$ cat src/rtl/enemy_spawn_scheduler.sv
// enemy_spawn_scheduler
//   Sequences the four enemy tank slots during play. Tanks are admitted one
//   at a time with a minimum gap between grants, drawn for a while before
//   their physics turns on, and held off after destruction before the slot
//   can be reused. In classic mode a finite enemy budget is tracked and a
//   sticky level_clear is raised once it is used up and the field is empty.
//
//   enemy_slot            : one tank slot (EMPTY/APPEAR/ACTIVE/WAIT) with its
//                           own dwell counter.
//   enemy_spawn_scheduler : grant arbitration, gap timer, budget, counters.
//
// Ports (top):
//   clk, rst_n            clock, asynchronous active-low reset
//   enable_game_classic   classic game running (wins if both modes are high)
//   enable_game_infinity  infinity game running
//   kill[3:0]             per-slot one-cycle destroyed pulse
//   enytank_app[3:0]      per-slot appearance enable
//   enytank_phy[3:0]      per-slot physics/fire enable
//   spawn_pulse[3:0]      one-hot pulse on the cycle a slot's tank appears
//   remaining[4:0]        classic: unspawned budget + live; infinity: live
//   kills_total[7:0]      accepted kills this game, saturating
//   level_clear           classic game won, sticky until the game ends

module enemy_slot #(
    parameter int APPEAR_CYC  = 25_000_000,
    parameter int RESPAWN_CYC = 100_000_000,
    parameter int CNT_W       = 27
) (
    input  logic clk,
    input  logic rst_n,
    input  logic clear,     // game not running: force EMPTY
    input  logic grant,
    input  logic kill,
    output logic app,
    output logic phy,
    output logic empty,
    output logic live,      // APPEAR or ACTIVE
    output logic kill_acc   // kill taken this cycle
);
    typedef enum logic [1:0] {
        S_EMPTY  = 2'd0,
        S_APPEAR = 2'd1,
        S_ACTIVE = 2'd2,
        S_WAIT   = 2'd3
    } slot_state_e;

    localparam logic [CNT_W-1:0] APPEAR_LOAD  = CNT_W'(APPEAR_CYC - 1);
    localparam logic [CNT_W-1:0] RESPAWN_LOAD = CNT_W'(RESPAWN_CYC - 1);

    slot_state_e      state_q, state_n;
    logic [CNT_W-1:0] cnt_q, cnt_n;

    always_ff @(posedge clk or negedge rst_n) begin
        if (!rst_n) begin
            state_q <= S_EMPTY;
            cnt_q   <= '0;
        end else begin
            state_q <= state_n;
            cnt_q   <= cnt_n;
        end
    end

    // The counter is loaded with N-1 on entry so each timed state lasts
    // exactly N cycles; the exit happens on the cycle it reads 0.
    always_comb begin
        state_n = state_q;
        cnt_n   = cnt_q;
        if (clear) begin
            state_n = S_EMPTY;
            cnt_n   = '0;
        end else begin
            unique case (state_q)
                S_EMPTY: begin
                    if (grant) begin
                        state_n = S_APPEAR;
                        cnt_n   = APPEAR_LOAD;
                    end
                end
                S_APPEAR: begin
                    if (cnt_q == '0) state_n = S_ACTIVE;
                    else             cnt_n   = cnt_q - 1'b1;
                end
                S_ACTIVE: begin
                    if (kill) begin
                        state_n = S_WAIT;
                        cnt_n   = RESPAWN_LOAD;
                    end
                end
                S_WAIT: begin
                    if (cnt_q == '0) state_n = S_EMPTY;
                    else             cnt_n   = cnt_q - 1'b1;
                end
                default: state_n = S_EMPTY;
            endcase
        end
    end

    assign app      = (state_q == S_APPEAR) || (state_q == S_ACTIVE);
    assign phy      = (state_q == S_ACTIVE);
    assign empty    = (state_q == S_EMPTY);
    assign live     = app;
    assign kill_acc = phy && kill && !clear;
endmodule

module enemy_spawn_scheduler #(
    parameter int CLASSIC_BUDGET = 20,
    parameter int SPAWN_GAP_CYC  = 50_000_000,
    parameter int APPEAR_CYC     = 25_000_000,
    parameter int RESPAWN_CYC    = 100_000_000,
    parameter int CNT_W          = 27
) (
    input  logic       clk,
    input  logic       rst_n,
    input  logic       enable_game_classic,
    input  logic       enable_game_infinity,
    input  logic [3:0] kill,
    output logic [3:0] enytank_app,
    output logic [3:0] enytank_phy,
    output logic [3:0] spawn_pulse,
    output logic [4:0] remaining,
    output logic [7:0] kills_total,
    output logic       level_clear
);
    localparam logic [4:0]       BUDGET_INIT = 5'(CLASSIC_BUDGET);
    localparam logic [CNT_W-1:0] GAP_LOAD    = CNT_W'(SPAWN_GAP_CYC - 1);

    logic             game_active;
    logic             active_q;
    logic [4:0]       budget_q;
    logic [CNT_W-1:0] gap_q;
    logic [1:0]       ptr_q;

    logic [3:0] slot_empty, slot_live, slot_kill_acc, grant_vec;
    logic [2:0] live_cnt, kill_cnt;
    logic       sel_found, can_grant;
    logic [1:0] sel, idx;

    assign game_active = enable_game_classic | enable_game_infinity;

    enemy_slot #(
        .APPEAR_CYC (APPEAR_CYC),
        .RESPAWN_CYC(RESPAWN_CYC),
        .CNT_W      (CNT_W)
    ) u_slot [3:0] (
        .clk     (clk),
        .rst_n   (rst_n),
        .clear   (!game_active),
        .grant   (grant_vec),
        .kill    (kill),
        .app     (enytank_app),
        .phy     (enytank_phy),
        .empty   (slot_empty),
        .live    (slot_live),
        .kill_acc(slot_kill_acc)
    );

    always_comb begin
        live_cnt = '0;
        kill_cnt = '0;
        for (int i = 0; i < 4; i++) begin
            live_cnt = live_cnt + {2'b0, slot_live[i]};
            kill_cnt = kill_cnt + {2'b0, slot_kill_acc[i]};
        end
    end

    // Round-robin pick: first EMPTY slot at or after the pointer.
    always_comb begin
        sel_found = 1'b0;
        sel       = '0;
        idx       = '0;
        for (int k = 0; k < 4; k++) begin
            idx = ptr_q + 2'(k);
            if (!sel_found && slot_empty[idx]) begin
                sel_found = 1'b1;
                sel       = idx;
            end
        end
    end

    // Classic rules take precedence when both mode inputs are high, so the
    // budget check only goes away for a pure infinity game.
    assign can_grant = game_active && (gap_q == '0) && sel_found && !level_clear &&
                       (!enable_game_classic || (budget_q != '0));
    assign grant_vec = can_grant ? (4'b0001 << sel) : 4'b0000;

    always_ff @(posedge clk or negedge rst_n) begin
        if (!rst_n) begin
            budget_q    <= BUDGET_INIT;
            gap_q       <= '0;
            ptr_q       <= '0;
            spawn_pulse <= '0;
            level_clear <= 1'b0;
        end else if (!game_active) begin
            budget_q    <= BUDGET_INIT;
            gap_q       <= '0;
            ptr_q       <= '0;
            spawn_pulse <= '0;
            level_clear <= 1'b0;
        end else begin
            spawn_pulse <= grant_vec;
            if (can_grant) begin
                gap_q <= GAP_LOAD;
                ptr_q <= sel + 2'd1;
                if (enable_game_classic) budget_q <= budget_q - 5'd1;
            end else if (gap_q != '0) begin
                gap_q <= gap_q - 1'b1;
            end
            level_clear <= level_clear ||
                           (enable_game_classic && (budget_q == '0) && (live_cnt == '0));
        end
    end

    // Kill count survives the end of a game for the game-over screen and is
    // only wiped on the first cycle of the next game.
    always_ff @(posedge clk or negedge rst_n) begin
        if (!rst_n) begin
            active_q    <= 1'b0;
            kills_total <= '0;
            remaining   <= '0;
        end else begin
            active_q  <= game_active;
            remaining <= enable_game_classic ? (budget_q + {2'b0, live_cnt})
                                             : {2'b0, live_cnt};
            if (game_active && !active_q)
                kills_total <= '0;
            else if (game_active)
                kills_total <= ({1'b0, kills_total} + {6'b0, kill_cnt} > 9'd255)
                               ? 8'd255 : kills_total + {5'b0, kill_cnt};
        end
    end
endmodule

$ cat config.mk
export PLATFORM = asap7
export DESIGN_NAME = enemy_spawn_scheduler
export DESIGN_NICKNAME = d
export VERILOG_FILES = /design/src/rtl/enemy_spawn_scheduler.sv
export SDC_FILE = /design/constraint.sdc
export NUM_CORES = 1
export LEC_CHECK = 0
export BUFFER_PORTS_ARGS = -buffer_cell BUFx2_ASAP7_75t_R
export CAP_MARGIN = 25
export CORE_MARGIN = 3
export CORE_UTILIZATION = 55
export CORNER = TC
export CTS_BUF_LIST = BUFx8_ASAP7_75t_R
export CTS_CLUSTER_SIZE = 24
export DETAILED_ROUTE_END_ITERATION = 7
export PLACE_DENSITY = 0.73
export SLEW_MARGIN = 15
export SYNTH_ARGS = -nofsm -noshare
export SYNTH_HDL_FRONTEND = slang
export SYNTH_HIERARCHICAL = 1
export SYNTH_MINIMUM_KEEP_SIZE = 0
export SYNTH_SLANG_ARGS = --single-unit
$ cat constraint.sdc
# times in ps, capacitances in fF
create_clock -name clk -period 871 [get_ports clk]
set_clock_uncertainty 5 [all_clocks]
set_input_delay 87.1 -clock clk [delete_from_list [all_inputs] [get_ports clk]]
set_output_delay 87.1 -clock clk [all_outputs]
set_load 10 [all_outputs]
==> out/results.ini, run 1 <==
[floorplan]
core-area_um2=303
core.rowCount=64
dieArea_um2=558
die_w_um=23.6
ioPinCount=34
initial_utilization_pct=56.3
die_h_um=23.6

[layout]
n_antenna_cell=0
drive_gt1_share_pct=22.6
final_cell_mix=DFFASRHQNx1 (169), TIEHIx1 (169), INVx1 (162)
fin_area_um2=182
areaGrowthSynthToFinish_pct=6.60
nets=1401

[status]
status=finished clean

[timing]
worstMarginPinSlew_ps=230
fin_setup_tns_ps=0
fin_hold_ws_ps=31.9
relSlewSlack_pct=28.1
finalCriticalPeriod_ps=726
hold_viol=0
period_share_pct=83.3
fmax_ghz=1.38
rsz0062_at_grt=false
slew_viol_final=0
setup_viol=0

[placed_design]
io_buffers=33
gp_congestion=0.570
dp_hpwl_um=2560
dpl_cell_area_um2=178

[clock_tree]
tritoncts=done
cts_resized=0
cts_sinks=169
cts-root-buf=BUFx8
numCtsBuffers=17
clk_pin_slew_ps=18
clock_path_buffers=2
post-cts-setup-buffer-count=0
hold_buffers=0
clk_latency_ps=66
h-tree-depth=4

[route]
routed_via_density=8.25
finalWirelength_um=3600
drt_iter0_markers=443
wl_per_cell_um=2.35
ant_nets=0
wl_m3_um=1800
first_pass_iters=4
wl_m2_um=1370
drc=0
via_count=12611
routed-wl-m4_um=387

[global_routing]
gr-total-overflow=0
grt_max_degree=95
track_usage_pct=7.59
grt_pass1_wl_um=5670
grt_pass1_vias=10972

[critical_path]
cp.required_ps=923
arrival_ps=778
end_kind=flip-flop
crit_path_start_kind=flip-flop
r2r_cells=17
path_class=reg -> reg
cp_max_fo=16

[pwr]
powerDensity_nw_per_um2=5440
ir_drop_uv=2260
power_leakage_nw=134

[logic_synthesis]
yosys_warnings=36
yosysTopAreaCellShare_pct=37.5
yosysTopAreaCell=DFFASRHQNx1
synth_seq_cells=169
yosysSeqAreaShare_pct=37.5
synthTopCellsByArea=DFFASRHQNx1 (37%), AND3x1 (5.1%), AND4x1 (5.0%)
synthesis.area_um2=171
synth.avg_cell_area_um2=0.137
synth_cells=1244
synth.distinct_cells=43

[job]
maxCapViolations=0

[min_path]
min_path_type=in -> async

==> area by class of cell <==
cell class | instances | area [um^2]
well taps | 128 | 3.73
clock inverters | 12 | 1.14
flip-flops and latches | 169 | 64.1
repair buffers | 39 | 3.03
clock buffers | 19 | 3.32
tie cells | 169 | 7.39
multi-input cells | 827 | 92.2
fillers | 1623 | 121
inverters | 165 | 7.29
==> routing by layer <==
layer	global-route usage (%)	up-vias	part of all wire, %
M7	0	-	0
M6	0	0	0
M5	1.17	0	1.2
M4	2.18	59	11
M3	15.1	836	50
M2	18.3	7122	38
M1	-	4594	-
==> cells in the mapped netlist (all sizes together) <==
library cell	number
DFFASRHQN	169
INV	165
AND3	99
AND4	89
BUF	78
AND2	71
AO21	68
NAND2	65
OA211	54
NOR2	46
AND5	39
XNOR2	38
AO221	36
AOI21	28
AO32	26
OR3	23
OA21	22
NAND3	19
OR2	16
OR5	13
AO31	12
OAI21	12
AOI211	11
OAI22	8
OR4	8
XOR2	7
NOR3	6
FA	5
TIEHI	5
AO22	2
AOI221	2
AOI22	1
OA22	1
==> per-stage QoR <==
| stage | setup WS [ps] | cells | power [mW] | util [%] |
|---|---|---|---|---|
| after floorplan | 185 | 1408 | 0.800 | - |
| after global placement | 148 | 1497 | 0.818 | 58.6 |
| after detailed placement | 139 | 1497 | 0.821 | 58.6 |
| after CTS | 143 | 1528 | 0.985 | 60.1 |
| after global routing | 110 | 1528 | 1.02 | 60.1 |
| final | 145 | 1528 | 0.990 | 60.1 |
==> final timing paths <==
path	from	end	slack, ps
hold reg to reg	u_slot[1]/cnt_q[6]$_DFFE_PN0P_	u_slot[1]/cnt_q[6]$_DFFE_PN0P_	51
min in group clk	u_slot[1]/cnt_q[6]$_DFFE_PN0P_	u_slot[1]/cnt_q[6]$_DFFE_PN0P_	51
max in group asynchronous	rst_n	budget_q[2]$_DFFE_PN1P_	643
setup / recovery	gap_q[1]$_DFFE_PN0P_	kills_total[6]$_DFFE_PN0P_	145
hold / removal	rst_n	u_slot[1]/cnt_q[20]$_DFFE_PN0P_	32
setup reg to reg	gap_q[1]$_DFFE_PN0P_	kills_total[6]$_DFFE_PN0P_	145
==> sequential cells by signal (all words and copies together) (netlist names) <==
signal,flops
ptr_q,2
spawn_pulse,4
level_clear,1
active_q,1
remaining,5
kills_total,8
gap_q,27
u_slot/cnt_q,108
u_slot/state_q,8
budget_q,5
==> report_power, final <==
group          switching (mW)  internal [mW]  total (mW)
clock                  0.0854         0.0793       0.165
combinational           0.300          0.244       0.544
sequential             0.0600          0.221       0.281
==> critical path: stages, from the launching register on <==
cell and delay (ps):
DFFASRHQNx1 73, AND4x1 62, AND2x2 53, AND4x1 54, AND4x1 40, AND2x2 23, AO21x1 25, OA21x2 49
AND2x2 33, INVx1 12, FAx1 79, AND2x2 44, XOR2x2 38, FAx1 19, INVx1 21, OA211x2 33
AND4x1 32, AOI211x1 18
==> kinds of logic after synthesis <==
family / synth area share (%)
flops: 37.5
other cells: 0.128
buf+inv: 8.44
xor+xnor: 4.26
fa+ha+maj: 0.597
simple gates: 29.0
compound gates: 20.1
Power figures use the tool's default switching activity.
==> run 2, diff against run 1 <==
Clock period 871 ps to 750 ps, I/O delays scaled along.
==> run 2 against run 1 <==
  * Sequential power is 16% higher
  * Core utilization about the same
  * Via count grew 0.78%
  * Critical endpoint unchanged
  * Fmax grew 0.78%
  * Total power increased by 17%
  * Routed wire length rose by 0.83%
  * Largest power group unchanged
  * Final area about the same
  * Flip-flop and latch count did not move
  * Sequential share of layout area hardly changed
==> out/results.ini, run 2 (synthesis results as in run 1) <==
[status]
status=finished clean

[layout]
areaGrowthSynthToFinish_pct=6.65  ; about the same
drive_gt1_share_pct=22.9  ; +0.29 points
fin_util_pct=60.1  ; about the same
n_antenna_cell=0  ; unchanged
top_register=u_slot/cnt_q
stdcell_count=1532  ; +0.26%
num-fill-cells=1591  ; -2.0%
biggestRegsByFlops=u_slot/cnt_q (108), gap_q (27)
largest_reg_flops=108  ; unchanged
fin_area_um2=182  ; about the same
nets=1406  ; +0.36%
final_cell_mix=DFFASRHQNx1 (169), TIEHIx1 (169), INVx1 (161)

[timing]
period_share_pct=96.0  ; +13 points
relSlewSlack_pct=24.6  ; -3.5 points
slew_viol_final=0  ; unchanged
fin_hold_ws_ps=19.7  ; -12.1 ps
setup_viol=0  ; unchanged
final.setup.worst_slack_ps=29.9  ; -115 ps
worstMarginPinSlew_ps=241  ; +11.2 ps
fin_setup_tns_ps=0  ; unchanged
hold_viol=0  ; unchanged
fmax_ghz=1.39  ; +0.78%
finalCriticalPeriod_ps=720  ; -5.58 ps

[pwr]
powerDensity_nw_per_um2=6340  ; +17%
sequentialPowerShare_pct=28.2  ; -0.2 points
ir_drop_uv=2450  ; +8.2%
p_sw_mw=0.522  ; +17%
power_leakage_nw=135  ; +0.44%
clkPwrFrac_pct=16.4  ; -0.2 points
intPower_mw=0.632  ; +16%
combPwrFrac_pct=55.4  ; +0.4 points
power.total_mw=1.15  ; +17%
switching_share_pct=45.2  ; +0.26 points

[floorplan]
core.rowCount=64  ; unchanged
die_w_um=23.6  ; unchanged
die_h_um=23.6  ; unchanged
initial_utilization_pct=56.3  ; unchanged
core-area_um2=303  ; unchanged
ioPinCount=34  ; unchanged
dieArea_um2=558  ; unchanged

[global_routing]
gr-total-overflow=0  ; unchanged
grt_max_degree=115  ; +21%
track_usage_pct=7.58  ; -0.0090 points
grt_pass1_wl_um=5670  ; about the same
grt_pass1_vias=10868  ; -0.95%

[clock_tree]
clk_pin_slew_ps=18  ; about the same
tritoncts=done
numCtsBuffers=17  ; unchanged
cts-root-buf=BUFx8
clock_path_buffers=2  ; unchanged
cts_resized=0  ; unchanged
cts_sinks=169  ; unchanged
clk_latency_ps=67  ; about the same
h-tree-depth=4  ; unchanged

[critical_path]
crit_path_start_kind=flip-flop
cp_max_fo=14  ; -2
arrival_ps=771  ; -6 ps
cp.required_ps=801  ; -122 ps
end_kind=flip-flop
path_class=reg -> reg

[route]
via_count=12709  ; +0.78%
drc=0  ; unchanged
routed-wl-m4_um=373  ; -3.6%
wl_m2_um=1420  ; +4.0%
first_pass_iters=5  ; +1
routed_via_density=8.30  ; +0.51%
wl_per_cell_um=2.37  ; +0.57%
drt_iter0_markers=445  ; +0.45%
wl_m3_um=1790  ; -0.50%
ant_nets=0  ; unchanged
finalWirelength_um=3630  ; +0.83%

[placed_design]
io_buffers=33  ; unchanged
placed_cells=1501  ; +0.27%
dp_hpwl_um=2590  ; +1.0%
dpl_cell_area_um2=178  ; +0.20%
gp_congestion=0.574  ; +0.77%
pre_cts_ws_ps=21.7  ; -117 ps

[job]
maxCapViolations=0  ; unchanged

[min_path]
min_path_type=in -> async

-- run 2: layer usage --
layer / track usage [%] / part of all wire [%]
M2: 18.9 / 39
M3: 15.0 / 49
M4: 1.77 / 10
M5: 1.04 / 1.2
M6: 0 / 0
M7: 0 / 0
-- run 2: power by group through the flow --
stage / Clock [mW] / Combinational (mW) / Sequential (mW)
detailed placement: 0 / 0.632 / 0.329
finish: 0.189 / 0.640 / 0.326
global route: 0.197 / 0.664 / 0.330
global placement: 0 / 0.629 / 0.329
CTS: 0.190 / 0.634 / 0.325
floorplan: 0 / 0.614 / 0.315
-- run 2: final timing paths --
path,depth (start not counted),slack [ps],to,start
min,1,20,u_slot[1]/cnt_q[2]$_DFFE_PN0P_,rst_n
max reg2reg,20,30,kills_total[6]$_DFFE_PN0P_,u_slot[3]/state_q[1]$_DFFE_PN0P_
max,20,30,kills_total[6]$_DFFE_PN0P_,u_slot[3]/state_q[1]$_DFFE_PN0P_
max in group asynchronous,2,533,budget_q[4]$_DFFE_PN1P_,rst_n
min reg2reg,1,52,u_slot[2]/cnt_q[6]$_DFFE_PN0P_,u_slot[2]/cnt_q[6]$_DFFE_PN0P_
min in group clk,2,47,budget_q[0]$_DFFE_PN0P_,enable_game_classic
-- run 2: area by class of cell --
type                            instances  area [um^2]  area share [%]
Clock inverter                         12        0.962           0.528
Multi-Input combinational cell        827         92.2            50.6
Tie cell                              169         7.39            4.06
Tap cell                              128         3.73            2.05
Inverter                              165         7.29            4.00
Timing Repair Buffer                   44         3.47            1.90
Clock buffer                           18         3.15            1.73
Sequential cell                       169         64.1            35.2
-- run 2: worst max-delay path: stages, from the launching register on --
cell and delay, ps:
DFFASRHQNx1 71, NAND2x1 16, INVx1 24, NOR2x1 31, AOI221x1 43, AND4x1 57, AND4x1 40, AND2x2 23
AO21x1 25, OA21x2 49, AND2x2 33, INVx1 14, FAx1 62, BUFx3 27, AND2x2 23, XOR2x2 37
FAx1 19, INVx1 21, OA211x2 33, AND4x1 34, AOI211x1 21
-- run 2: repair_timing --
| item | in CTS | in global routing |
|---|---|---|
| hold buffers | 0 | 0 |
| setup buffers | 0 | 1 |
| endpoints found under the setup margin | 0 | 2 |
==> run 3, diff against run 2 <==
--- a/config.mk
+++ b/config.mk
@@ -9,10 +9,10 @@
 export CAP_MARGIN = 25
 export CORE_MARGIN = 3
-export CORE_UTILIZATION = 55
+export CORE_UTILIZATION = 40
 export CORNER = TC
 export CTS_BUF_LIST = BUFx8_ASAP7_75t_R
 export CTS_CLUSTER_SIZE = 24
 export DETAILED_ROUTE_END_ITERATION = 7
-export PLACE_DENSITY = 0.73
+export PLACE_DENSITY = 0.57
 export SLEW_MARGIN = 15
 export SYNTH_ARGS = -nofsm -noshare
==> constraint.sdc (replaced) <==
# times in ps, capacitances in fF
create_clock -name clk -period 750 [get_ports clk]
set_clock_uncertainty 5 [all_clocks]
set_input_delay 225 -clock clk [delete_from_list [all_inputs] [get_ports clk]]
set_output_delay 225 -clock clk [all_outputs]
set_load 10 [all_outputs]
==> run 3 against run 2 <==
  * Sequential power is essentially flat
  * Non-clock buffer count grew 13
  * Critical path depth shrank 2
  * Critical path type is now in -> reg
==> out/results.ini, run 3 (synthesis results as in run 1) <==
[status]
status=finished clean

[layout]
drive_gt1_share_pct=23.9  ; +1.0 points
nets=1419  ; +0.92%
n_antenna_cell=0  ; unchanged
largest_reg_flops=108  ; unchanged
final_cell_mix=DFFASRHQNx1 (169), TIEHIx1 (169), INVx1 (160)
biggestRegsByFlops=u_slot/cnt_q (108), gap_q (27)
areaGrowthSynthToFinish_pct=8.58
num-fill-cells=2163  ; +36%
stdcell_count=1569  ; +2.4%
top_register=u_slot/cnt_q

[critical_path]
cp_max_fo=4  ; -10
critPathSlowestCell=FAx1
critPathTopFamily=simple AND/OR/NAND/NOR gates
cp.required_ps=804  ; +3 ps
rrSetupSlack_ps=74  ; +45 ps
path_buf_inv=3  ; -1
r2r_start=gap_q[0]$_DFFE_PN0P_
cp_cell_sequence=BUFx2, AND2x4, AOI221x1, AND4x2, AND4x1, AND2x2, AO21x2, OA21x2, AND2x4, INVx3, FAx1, AND2x2, XOR2x2, FAx1, INVx1, OA211x2, AND4x1, AOI211x1
startpoint=enable_game_classic
r2r_cells=18  ; -10%
critPathMaxStageDelay_ps=77  ; +6 ps
end_kind=flip-flop
r2r-end=kills_total[6]$_DFFE_PN0P_
crit_path_start_kind=input pin
path_class=in -> reg
arrival_ps=735  ; -36 ps

[pwr]
power.total_mw=1.16  ; +0.59%
powerDensity_nw_per_um2=6260  ; -1.2%
power_leakage_nw=138  ; +2.8%
ir_drop_uv=1890  ; -23%

[min_path]
whs_endpoint=u_slot[1]/cnt_q[6]$_DFFE_PN0P_
min_path_type=reg -> reg
worstHoldPathCells=1
hold_start=u_slot[1]/cnt_q[6]$_DFFE_PN0P_

[placed_design]
dp_hpwl_um=2740  ; +5.8%
gp_congestion=0.573  ; -0.31%
io_buffers=33  ; unchanged
placed_cells=1536  ; +2.3%

[global_routing]
grt_max_degree=93  ; -19%
grt_pass1_wl_um=5980  ; +5.5%
gr-usage-m2_pct=16.6  ; -2.3 points
grt_pass1_vias=10836  ; -0.29%
track_usage_pct=6.52  ; -1.1 points
gr-total-overflow=0  ; unchanged
grt.m4_usage_pct=1.92  ; +0.15 points
grt_most_used_layer=M2
use_m3_pct=11.9  ; -3.1 points

[clock_tree]
clk_pin_slew_ps=20  ; +2 ps
cts_sinks=169  ; unchanged
numCtsBuffers=17  ; unchanged
h-tree-depth=4  ; unchanged
clk_latency_ps=71  ; +4 ps
tritoncts=done
post-cts-setup-buffer-count=0  ; unchanged
hold_buffers=0  ; unchanged
cts-root-buf=BUFx8
cts_resized=0  ; unchanged
clock_path_buffers=2  ; unchanged

[route]
finalWirelength_um=3880  ; +6.9%
first_pass_iters=4  ; -1
drc=0  ; unchanged
wl_per_cell_um=2.47  ; +4.4%
ant_nets=0  ; unchanged
routed_via_density=8.07  ; -2.7%
via_count=12666  ; -0.34%
drt_iter0_markers=372  ; -16%

[timing]
setup_viol=0  ; unchanged
rsz0062_at_grt=false
fin_hold_ws_ps=52.1  ; +32.4 ps
worstMarginPinSlew_ps=149  ; -91.9 ps
relSlewSlack_pct=53.3  ; +29 points
hold_viol=0  ; unchanged
finalCriticalPeriod_ps=682  ; -38.6 ps
slew_viol_final=0  ; unchanged
fmax_ghz=1.47  ; +5.7%
period_share_pct=90.9  ; -5.1 points

[floorplan]
initial_utilization_pct=40.9  ; -15 points
die_h_um=26.7  ; +13%
core-area_um2=418  ; +38%
die_w_um=26.7  ; +13%
ioPinCount=34  ; unchanged
dieArea_um2=711  ; +27%
core.rowCount=75  ; +17%

[job]
maxCapViolations=0  ; unchanged

run 3: cell type report:
class	instances	area, um^2	area share [%]
Multi-Input combinational cell	827	92.3	49.8
Sequential cell	169	64.1	34.5
Tie cell	169	7.39	3.98
Inverter	165	7.32	3.95
Timing Repair Buffer	57	5.02	2.70
Tap cell	150	4.37	2.36
Clock buffer	17	2.97	1.60
Clock inverter	15	2.08	1.12
run 3: how the worst max path moves through the flow:
stage                                 endpoint  depth (start not counted)
finish              kills_total[6]$_DFFE_PN0P_                         18
global route        kills_total[6]$_DFFE_PN0P_                         18
CTS                 kills_total[6]$_DFFE_PN0P_                         18
detailed placement  kills_total[6]$_DFFE_PN0P_                         18
global placement    kills_total[6]$_DFFE_PN0P_                         18
floorplan           kills_total[6]$_DFFE_PN0P_                         18
run 3: through the flow:
step / util, % / setup WS (ps) / instance area (um^2) / TNS (ps)
CTS: 44.3 / 71.8 / 185 / 0
global placement: 43.1 / 0.234 / 180 / 0
global route: 44.4 / 47.5 / 186 / 0
floorplan: - / -12.4 / 178 / -19.7
detailed placement: 43.1 / -7.19 / 180 / -11.7
finish: 44.4 / 68.5 / 186 / 0
run 3: layer usage:
| layer | part of all wire (%) | wire length (um) | vias to the layer above |
|---|---|---|---|
| M7 | 0 | 0 | - |
| M5 | 1.5 | 58 | 2 |
| M2 | 43 | 1660 | 7300 |
| M6 | 0.34 | 13 | 0 |
| M4 | 8.1 | 316 | 56 |
| M3 | 47 | 1830 | 678 |
| M1 | - | - | 4630 |
run 3: where the power goes:
group	switching (mW)	internal, mW	leakage, nW
Clock	0.113	0.0881	5.81
Sequential	0.0689	0.257	25.1
Combinational	0.348	0.286	107
run 3: worst register-to-register path: cells and delay by family (launching register included):
kind,cells,stage delay (ps)
AO/OA/AOI/OAI,4,101
XOR/XNOR,1,36
adder cells (fa/ha/maj),2,97
buffers and inverters,2,35
flip-flops,1,76
AND/OR/NAND/NOR,9,316
